`config.mk`:
```
export PLATFORM = asap7
export DESIGN_NAME = fd_stall_ctrl
export DESIGN_NICKNAME = d
export VERILOG_FILES = /design/src/rtl/fd_stall_ctrl.sv
export SDC_FILE = /design/constraint.sdc
export NUM_CORES = 1
export LEC_CHECK = 0
export BUFFER_PORTS_ARGS = -buffer_cell BUFx2_ASAP7_75t_R
export CAP_MARGIN = 20
export CORE_ASPECT_RATIO = 2
export CORE_MARGIN = 3
export CORE_UTILIZATION = 49
export CORNER = WC
export CTS_CLUSTER_DIAMETER = 25
export DETAILED_ROUTE_END_ITERATION = 10
export HOLD_SLACK_MARGIN = 3.0
export PLACE_DENSITY = 0.88
export SYNTH_ARGS = -nofsm -noshare
export SYNTH_HDL_FRONTEND = slang
export SYNTH_SLANG_ARGS = --single-unit
```
`constraint.sdc`:
```
# times in ps, capacitances in fF
create_clock -name clk -period 478 [get_ports clk]
set_input_delay 95.6 -clock clk [delete_from_list [all_inputs] [get_ports clk]]
set_output_delay 95.6 -clock clk [all_outputs]
set_load 3 [all_outputs]
```
`src/rtl/fd_stall_ctrl.sv`:
```
// IF/ID register owner: turns stall/flush/halt into PC enable, IF/ID hold/flush, ID/EX bubble.
// Ports: clk, rst_n (async low); stallFD, flushD, halt_D, instr_F, pc_plus2_F in;
//   pc_en, bubble_X (comb), instr_D, pc_plus2_D, valid_D, halted, stall_err,
//   stall_cnt, flush_cnt out. Define STALL_PERF_EN to build the perf counters.
module fd_stall_ctrl #(
  parameter int INSTR_W = 16,
  parameter int PC_W = 16,
  parameter logic [INSTR_W-1:0] NOP_INSTR = '0,
  parameter int MAX_STALL = 2,
  parameter int CNT_W = 16
) (
  input  logic               clk,
  input  logic               rst_n,
  input  logic               stallFD,
  input  logic               flushD,
  input  logic               halt_D,
  input  logic [INSTR_W-1:0] instr_F,
  input  logic [PC_W-1:0]    pc_plus2_F,
  output logic               pc_en,
  output logic               bubble_X,
  output logic [INSTR_W-1:0] instr_D,
  output logic [PC_W-1:0]    pc_plus2_D,
  output logic               valid_D,
  output logic               halted,
  output logic               stall_err,
  output logic [CNT_W-1:0]   stall_cnt,
  output logic [CNT_W-1:0]   flush_cnt
);

  localparam int RUN_W = 8;

  typedef enum logic [1:0] {
    RUN   = 2'd0,
    STALL = 2'd1,
    HALT  = 2'd2
  } state_e;

  state_e             state_q;
  logic [RUN_W-1:0]   run_q;
  logic [INSTR_W-1:0] instr_q;
  logic [PC_W-1:0]    pc_q;
  logic               valid_q;
  logic               halted_q;
  logic               err_q;

  assign pc_en      = ~stallFD & ~halted_q;
  assign bubble_X   = stallFD | halted_q;
  assign instr_D    = instr_q;
  assign pc_plus2_D = pc_q;
  assign valid_D    = valid_q;
  assign halted     = halted_q;
  assign stall_err  = err_q;

  always_ff @(posedge clk or negedge rst_n) begin
    if (!rst_n) begin
      state_q  <= RUN;
      run_q    <= '0;
      instr_q  <= NOP_INSTR;
      pc_q     <= '0;
      valid_q  <= 1'b0;
      halted_q <= 1'b0;
      err_q    <= 1'b0;
    end else begin
      unique case (state_q)
        RUN, STALL: begin
          if (stallFD) begin
            state_q <= STALL;
            if (state_q == RUN) begin
              run_q <= RUN_W'(1);
            end else begin
              if (run_q != '1)
                run_q <= run_q + RUN_W'(1);
              // One more stalled edge beyond the legal maximum
              if (run_q == RUN_W'(MAX_STALL))
                err_q <= 1'b1;
            end
          end else begin
            state_q <= RUN;
            run_q   <= '0;
            if (flushD) begin
              instr_q <= NOP_INSTR;
              pc_q    <= pc_plus2_F;
              valid_q <= 1'b0;
            end else if (halt_D && valid_q) begin
              state_q  <= HALT;
              halted_q <= 1'b1;
              instr_q  <= NOP_INSTR;
              valid_q  <= 1'b0;
            end else begin
              instr_q <= instr_F;
              pc_q    <= pc_plus2_F;
              valid_q <= 1'b1;
            end
          end
        end
        HALT: begin
          instr_q <= NOP_INSTR;
          valid_q <= 1'b0;
        end
        default: begin
          state_q <= RUN;
          run_q   <= '0;
        end
      endcase
    end
  end

`ifdef STALL_PERF_EN
  logic [CNT_W-1:0] scnt_q;
  logic [CNT_W-1:0] fcnt_q;

  always_ff @(posedge clk or negedge rst_n) begin
    if (!rst_n) begin
      scnt_q <= '0;
      fcnt_q <= '0;
    end else begin
      if (stallFD && !halted_q && scnt_q != '1)
        scnt_q <= scnt_q + CNT_W'(1);
      if (flushD && !stallFD && !halted_q && fcnt_q != '1)
        fcnt_q <= fcnt_q + CNT_W'(1);
    end
  end

  assign stall_cnt = scnt_q;
  assign flush_cnt = fcnt_q;
`else
  assign stall_cnt = '0;
  assign flush_cnt = '0;
`endif

endmodule

```
==> results_dict.tcl, run 1 <==
set metrics [dict create \
    status "finished clean" \
    post-cts-setup-buffers 0 \
    cp_max_fo 5 \
    netlist_area_um2 32.7 \
    nets 393 \
    leakagePower_nw 421 \
    syn_area_per_cell_um2 0.138 \
    placed_area_um2 41.0 \
    clkTransAtPathRegs_ps 39 \
    port-buffer-count 73 \
    fp-row-count 41 \
    grt.overflow.total 0 \
    clock_sinks 45 \
    cts_tree "built" \
    hold_violations 0 \
    fin_crit_sh_pct 83.4 \
    fin_skew_ps 6.37 \
    ctsHoldBuffers 0 \
    clock_latency_ps 83 \
    grt_usage_pct 5.30 \
    cp_cell_sequence "OR5x1 -> OR3x1 -> OA222x2 -> OAI21x1" \
    first_pass_iters 2 \
    ys_warn_count 1 \
    cp-start-kind "flop" \
    max_freq_ghz 2.51 \
    die_h_um 17.6 \
    cts_resized 0 \
    h-tree-depth 2 \
    boundaryPins 106 \
    grt_pass1_wl_mm 1.33 \
    critPathTopFamily "simple AND/OR/NAND/NOR gates" \
    synth-seq-cells 45 \
    dieArea_um2 207 \
    ys_types 27 \
    netlist_instances 237 \
    power.density_nw_per_um2 2710 \
    ys_seq_area_share_pct 52.1 \
    r2r_start "run_q[3]" \
    clock_path_buffers 2 \
    diodes 0 \
    drtAntennaViolNets 0 \
    grt_max_degree 30 \
    gp_congestion 0.514 \
    critPathBufInv 0 \
    drc 0 \
    vias_per_cell 5.47 \
    cts_buffers 5 \
    cp.depth 4 \
    slew_headroom_pct 37.1 \
    cts_root_buffer "BUFx4" \
    r2r_cells 4 \
    initial_core_util_pct 51.7 \
    setup_violations 0 \
    r2r_slack_ps 79 \
    die_w_um 11.8 \
    core-area_um2 63.4 \
    vias 2403 \
    cp.arrival_ps 452 \
    dp_cells 431 \
    drv_slew 0 \
    design_area_um2 41.8 \
    syn_to_final_growth_pct 27.7 \
    finalPower_w 0.000113 \
    instances_no_fill 439 \
    critPathKind "reg2reg" \
    layout-drive-gt1-share_pct 28.0 \
    cp_slowest_cell "DFFASRHQNx1" \
    tightestPinTransition_ps 201 \
    post-route-min-period_ps 399 \
    drt_iter0_markers 49 \
    cp_slowest_stage_delay_ps 121 \
    drt_wl_total_um 928 \
    maxCapViolations 0 \
    finalSetupTns_ps 0 \
    ir_drop_uv 2460 \
    grt_pass1_vias 2360 \
    endpoint_kind "flop" \
    rsz0062_at_grt "false" \
    dp_hpwl_um 788 \
    critPathRequiredTime_ps 531 \
    r2r-end "run_q[3]" \
    wl_per_cell_um 2.11 \
    hold_class "in2async" \
]
## cells in the mapped netlist (all sizes together)
library cell | number | share of area [%]
OR4 | 3 | 0.93
NOR3 | 1 | 0.49
AND2 | 3 | 0.80
AO22 | 16 | 6.4
TIEHI | 1 | 0.13
BUF | 42 | 9.8
TIELO | 1 | 0.13
AND5 | 1 | 0.36
NAND2 | 6 | 1.6
NOR2 | 2 | 0.53
OA222 | 2 | 1.1
AND3 | 17 | 4.5
AO21 | 19 | 5.1
OR3 | 8 | 2.1
OAI22 | 1 | 0.45
OR5 | 2 | 0.71
AOI211 | 1 | 0.53
OR2 | 2 | 0.53
AND4 | 2 | 0.62
AOI21 | 1 | 0.36
OA211 | 1 | 0.36
OA21 | 5 | 1.6
OAI21 | 5 | 1.8
DFFASRHQN | 45 | 52
AOI22 | 1 | 0.45
INV | 49 | 6.5
## routing by layer
metal	up-vias	wire length [um]	global-route usage, %
M4	59	174	5.09
M7	-	0	0
M3	186	410	9.85
M2	1257	236	7.86
M6	0	0	0
M5	0	106	3.71
M1	901	-	-
## cells in the final DEF (no fill, tap or decap), drive strengths merged, types with 2 or more instances in the layout
master,n
AND2,3
AND3,17
AND4,2
AO21,19
AO22,16
BUF,86
DFFASRHQN,45
INV,50
NAND2,6
NOR2,2
OA21,5
OA222,2
OAI21,5
OR2,2
OR3,8
OR4,3
OR5,2
TIEHI,45
TIELO,32
## metrics by stage
step	hold WS, ps	worst slack, ps	utilization [%]
floorplan	67.4	85.1	-
global placement	92.1	81.1	64.7
detailed placement	93.0	77.1	64.7
CTS	37.9	79.4	66.0
global route	35.6	69.7	66.0
finish	38.9	79.2	66.0
## cell families (layout without fill, tap and decap cells)
logic type             count (synthesis)  after routing  synth area share, %
AO/OA/AOI/OAI                         52             52                 18.0
AND/OR/NAND/NOR                       47             47                 13.3
buffers and inverters                 91            136                 16.3
other                                  2             77                0.267
flip-flops                            45             45                 52.1
## report_power, final
| part | total (W) | internal, W | switching, W |
|---|---|---|---|
| clock | 0.0000495 | 0.0000226 | 0.0000269 |
| combinational | 0.0000127 | 0.00000317 | 0.00000923 |
| sequential | 0.0000510 | 0.0000509 | 0 |
## worst max-delay path by stage
stage | end | from
floorplan | run_q[3] | run_q[0]
global placement | instr_D[4] | stallFD
detailed placement | instr_D[1] | stallFD
CTS | run_q[3] | run_q[3]
global route | run_q[3] | run_q[3]
finish | run_q[3] | run_q[3]
## final cells by class
cell class	count	area, um^2
fill	356	21.5
sequential	45	17.1
multi-input combinational	99	10.2
timing repair buffer	79	5.77
tie	77	3.37
tap	82	2.39
inverter	49	2.14
clock buffer	7	0.758
clock inverter	1	0.0729
## flip-flops by register name, indices dropped and copies added, names as in the netlist
register,count
valid_D,1
halted,1
pc_plus2_D,16
state_q,2
stall_err,1
instr_D,16
run_q,8
No activity file was read; power rests on OpenSTA's default activity.
==> inputs of run 2 (changes only) <==
--- a/config.mk
+++ b/config.mk
@@ -9,12 +9,12 @@
 export CAP_MARGIN = 20
 export CORE_ASPECT_RATIO = 2
 export CORE_MARGIN = 3
-export CORE_UTILIZATION = 49
+export CORE_UTILIZATION = 45
 export CORNER = WC
 export CTS_CLUSTER_DIAMETER = 25
 export DETAILED_ROUTE_END_ITERATION = 10
 export HOLD_SLACK_MARGIN = 3.0
-export PLACE_DENSITY = 0.88
+export PLACE_DENSITY = 0.85
 export SYNTH_ARGS = -nofsm -noshare
 export SYNTH_HDL_FRONTEND = slang
 export SYNTH_SLANG_ARGS = --single-unit
==> constraint.sdc (replaced) <==
# times in ps, capacitances in fF
create_clock -name clk -period 350 [get_ports clk]
set_input_delay 70 -clock clk [delete_from_list [all_inputs] [get_ports clk]]
set_output_delay 70 -clock clk [all_outputs]
set_load 3 [all_outputs]
==> run 2 against run 1 <==
Against the previous run: the flow now finishes with violations (negative setup slack); design area rose by 3.6%; combinational power rose by 38%; fmax rose by 11%; global-route usage fell by 0.13 points; clock-buffer cell count rose by 1; first-iteration DRC count rose by 4.1%; die area rose by 5.1%; sequential share of layout area fell by 1.4 points; utilization fell by 3.7 points; clock power rose by 58%; critical path depth did not move; wire length rose by 1.5%.
==> results_dict.tcl, run 2 (synthesis results as in run 1) <==
set metrics [dict create \
    core-area_um2 69.6 \
    die_h_um 18.1 \
    failed_checks "negative setup slack" \
    rsz0062_at_grt "true" \
    vias 2479 \
    placed_area_um2 41.7 \
    gp_congestion 0.519 \
    hold_class "in2reg" \
    syn_to_final_growth_pct 32.3 \
    layout_setup_ws_ps -8.45 \
    seq_area_um2 17.1 \
    maxCapViolations 0 \
    cp-start-kind "flop" \
    port-buffer-count 73 \
    drt_wl_total_um 942 \
    layout-drive-gt1-share_pct 31.4 \
    slew_headroom_pct 57.1 \
    critPathKind "reg2reg" \
    status "finished with violations" \
    ir_drop_uv 1460 \
    power.density_nw_per_um2 3810 \
    drc 0 \
    clock_sinks 45 \
    nets 406 \
    fin_skew_ps 6.16 \
    multi_input_area_um2 10.3 \
    clock_latency_ps 83 \
    fin_crit_sh_pct 102 \
    cts_buffers 5 \
    wl_per_cell_um 2.07 \
    grt_pass1_vias 2477 \
    die_w_um 12.0 \
    dieArea_um2 217 \
    clock_path_buffers 2 \
    finalSetupTns_ps -27.8 \
    whs_ps 12.5 \
    clkTransAtPathRegs_ps 38 \
    whs_path_depth 2 \
    dp_hpwl_um 795 \
    initial_core_util_pct 47.1 \
    boundaryPins 106 \
    cts_root_buffer "BUFx4" \
    grt_usage_pct 5.17 \
    fp-row-count 43 \
    design_area_um2 43.3 \
    tightestPinTransition_ps 137 \
    grt_max_degree 28 \
    drtAntennaViolNets 0 \
    cp.arrival_ps 413 \
    cp_max_fo 5 \
    final_common_cell "BUFx2" \
    setup_violations 5 \
    drv_slew 0 \
    critPathRequiredTime_ps 404 \
    hold_violations 0 \
    grt_pass1_wl_mm 1.38 \
    final_cell_mix "86 x BUFx2, 48 x INVx1, 45 x DFFASRHQNx1, 45 x TIEHIx1, 32 x TIELOx1" \
    drt_iter0_markers 51 \
    first_pass_iters 3 \
    fillers 388 \
    h-tree-depth 2 \
    pre_cts_ws_ps -8.91 \
    diodes 0 \
    cts_tree "built" \
    final_util_pct 62.3 \
    max_freq_ghz 2.79 \
    leakagePower_nw 461 \
    endpoint_kind "flop" \
    vias_per_cell 5.44 \
    post-route-min-period_ps 358 \
    r2r_cells 4 \
    grt.overflow.total 0 \
]
==> run 2: changes by cell type in the layout (fill, tap and decap cells not counted), sizes merged <==
cell / previous run / this run
INV: 50 / 49
BUF: 86 / 100
==> run 2: final timing paths <==
check                      slack [ps]        start            end
max in group asynchronous         212        rst_n  pc_plus2_D[7]
setup reg to reg                   -8     run_q[1]       run_q[0]
min in group asynchronous          22        rst_n       run_q[5]
hold / removal                     13   instr_F[0]     instr_D[0]
setup / recovery                   -8     run_q[1]       run_q[0]
hold reg to reg                    99  instr_D[13]    instr_D[13]
==> run 2: stage by stage <==
| step | total power (W) | std cells |
|---|---|---|
| floorplan | 0.0000852 | 312 |
| global placement | 0.0000884 | 442 |
| detailed placement | 0.0000885 | 442 |
| CTS | 0.000165 | 453 |
| global route | 0.000171 | 456 |
| finish | 0.000165 | 456 |
==> run 2: worst max-delay path, cell delays in order, from the launching register on <==
cell,delay (ps)
DFFASRHQNx1,96
OR5x1,87
OR3x1,69
OA21x2,53
OAI22x1,24
==> run 2: layout make-up <==
cell class / instances / share of cell area, %
Tie cell: 77 / 7.77
Tap cell: 86 / 5.79
Sequential cell: 45 / 39.4
Inverter: 49 / 4.98
Clock buffer: 8 / 2.29
Timing Repair Buffer: 92 / 16.0
Multi-Input combinational cell: 99 / 23.8
==> run 2: layer usage <==
layer,global-route usage (%),wire length [um],part of all wire (%)
M7,0,0,0
M5,3.69,108,11
M2,7.44,249,26
M6,0,0,0
M4,4.61,156,17
M3,10.0,428,45
==> run 2: where the power goes <==
group          leakage, nW  switching [W]  internal, W
Sequential            89.6              0    0.0000695
Combinational          353      0.0000126   0.00000458
Clock                 17.7      0.0000369    0.0000411
==> run 2: timing repair <==
item / in CTS / in global routing
pin swaps: 3 / 3
gates resized for setup: 1 / 5
hold buffers: 1 / 0
endpoints found under the setup margin: 23 / 10
setup buffers: 2 / 3
endpoints found under the hold margin: 18 / 0
==> inputs of run 3 (changes only) <==
--- a/config.mk
+++ b/config.mk
@@ -9,12 +9,12 @@
 export CAP_MARGIN = 20
 export CORE_ASPECT_RATIO = 2
 export CORE_MARGIN = 3
-export CORE_UTILIZATION = 45
+export CORE_UTILIZATION = 49
 export CORNER = WC
 export CTS_CLUSTER_DIAMETER = 25
 export DETAILED_ROUTE_END_ITERATION = 10
 export HOLD_SLACK_MARGIN = 3.0
-export PLACE_DENSITY = 0.85
+export PLACE_DENSITY = 0.88
 export SYNTH_ARGS = -nofsm -noshare
 export SYNTH_HDL_FRONTEND = slang
 export SYNTH_SLANG_ARGS = --single-unit
==> constraint.sdc (replaced) <==
# times in ps, capacitances in fF
create_clock -name clk -period 390 [get_ports clk]
set_input_delay 78 -clock clk [delete_from_list [all_inputs] [get_ports clk]]
set_output_delay 78 -clock clk [all_outputs]
set_load 3 [all_outputs]
==> run 3 against run 2 <==
Against the previous run: the run now ends clean; sequential power fell by 10%; clock-buffer cell count shrank 3; flip-flop and latch count did not move; cell count shrank 2.2%; combinational power decreased by 11%; critical path type is now reg2out; largest cell class unchanged.
==> results_dict.tcl, run 3 (synthesis results as in run 1) <==
set metrics [dict create \
    cts_tree "built" \
    p_comb_share_pct 11.5 \
    clock_path_buffers 2 \
    max_freq_ghz 2.70 \
    endpoint_kind "output pin" \
    first_pass_iters 4 \
    post-cts-setup-buffers 0 \
    slew_headroom_pct 46.2 \
    grt_pass1_vias 2446 \
    post-route-min-period_ps 371 \
    critPathRequiredTime_ps 312 \
    r2r_slack_ps 26 \
    finalSetupTns_ps 0 \
    grt.overflow.total 0 \
    boundaryPins 106 \
    setup_violations 0 \
    power.density_nw_per_um2 3210 \
    drtAntennaViolNets 0 \
    drv_slew 0 \
    wl_per_cell_um 2.07 \
    dp_cells 437 \
    fin_crit_sh_pct 95.0 \
    cp.arrival_ps 293 \
    hold_violations 0 \
    m2_length_um 226 \
    instances_no_fill 446 \
    cts_buffers 5 \
    clock_sinks 45 \
    seq_power_share_pct 45.9 \
    dieArea_um2 207 \
    rsz0062_at_grt "false" \
    clkTransAtPathRegs_ps 41 \
    core-area_um2 63.4 \
    finalPower_w 0.000136 \
    gp_congestion 0.518 \
    syn_to_final_growth_pct 29.2 \
    h-tree-depth 2 \
    vias 2462 \
    wl_m3_um 386 \
    die_w_um 11.8 \
    cp-start-kind "flop" \
    status "finished clean" \
    cp_max_fo 3 \
    grt_max_degree 31 \
    leakagePower_nw 433 \
    drc 0 \
    p_switching_w 0.0000476 \
    cts_root_buffer "BUFx4" \
    drt_wl_total_um 921 \
    grt_usage_pct 5.33 \
    drt_iter0_markers 43 \
    ctsHoldBuffers 1 \
    m4_length_um 183 \
    ir_drop_uv 2980 \
    final_common_cell "BUFx2" \
    nets 400 \
    critPathKind "reg2out" \
    cts_resized 0 \
    maxCapViolations 0 \
    diodes 0 \
    vias_per_cell 5.52 \
    min-delay-start "instr_F[13]" \
    p_sw_share_pct 35.1 \
    port-buffer-count 73 \
    layout-drive-gt1-share_pct 29.4 \
    dp_hpwl_um 785 \
    r2r-end "run_q[3]" \
    p_int_w 0.0000877 \
    tightestPinTransition_ps 172 \
    r2r_start "run_q[0]" \
    fp-row-count 41 \
    clock_latency_ps 84 \
    whs_path_depth 2 \
    clockPowerShare_pct 42.6 \
    grt_pass1_wl_mm 1.34 \
    die_h_um 17.6 \
    fin_skew_ps 5.75 \
    hold_class "in2reg" \
    initial_core_util_pct 51.7 \
    hold_path_end "instr_D[13]" \
    final_cell_mix "85 x BUFx2, 49 x INVx1, 45 x DFFASRHQNx1, 45 x TIEHIx1, 32 x TIELOx1" \
    r2r_cells 4 \
]
run 3: cell type report:
class	count	area [um^2]
fill	380	21.1
sequential	45	17.1
multi-input combinational	99	10.2
timing repair buffer	86	6.31
tie	77	3.37
tap	82	2.39
inverter	49	2.14
clock buffer	5	0.510
clock inverter	3	0.262
run 3: worst max-delay path by stage:
stage	depth (start not counted)	from	end	slack (ps)
after floorplan	5	run_q[0]	run_q[3]	-3
after global placement	5	run_q[0]	run_q[5]	36
after detailed placement	5	run_q[0]	run_q[5]	33
after CTS	3	halted	pc_en	18
after global routing	3	halted	pc_en	9
final	3	halted	pc_en	19
run 3: metal layers:
metal / GRT usage (%) / share of wire, % / vias up
M4: 5.13 / 20 / 58
M6: 0 / 0 / 0
M2: 7.76 / 25 / 1286
M3: 9.48 / 42 / 203
M1: - / - / 915
M5: 4.49 / 14 / 0
M7: 0 / 0 / -
run 3: worst max-delay path, cell delays in order (launching register included):
cell and delay (ps):
DFFASRHQNx1 116, NAND2x1 37, INVx1 18, BUFx2 38
run 3: per-stage QoR:
| stage | hold WS [ps] | setup slack, ps | cell area, um^2 | utilization [%] |
|---|---|---|---|---|
| after floorplan | 49.8 | -2.61 | 36.0 | - |
| after global placement | 89.7 | 35.5 | 41.5 | 65.4 |
| after detailed placement | 91.5 | 32.7 | 41.5 | 65.4 |
| after CTS | 18.1 | 17.8 | 42.3 | 66.8 |
| after global routing | 15.5 | 9.48 | 42.3 | 66.8 |
| final | 19.6 | 19.3 | 42.3 | 66.8 |
run 3: power groups by stage:
stage | combinational, W | clock [W] | sequential, W
finish | 0.0000156 | 0.0000578 | 0.0000623
global route | 0.0000170 | 0.0000617 | 0.0000623
CTS | 0.0000150 | 0.0000589 | 0.0000623
detailed placement | 0.0000149 | 0 | 0.0000645
global placement | 0.0000147 | 0 | 0.0000645
floorplan | 0.0000120 | 0 | 0.0000645
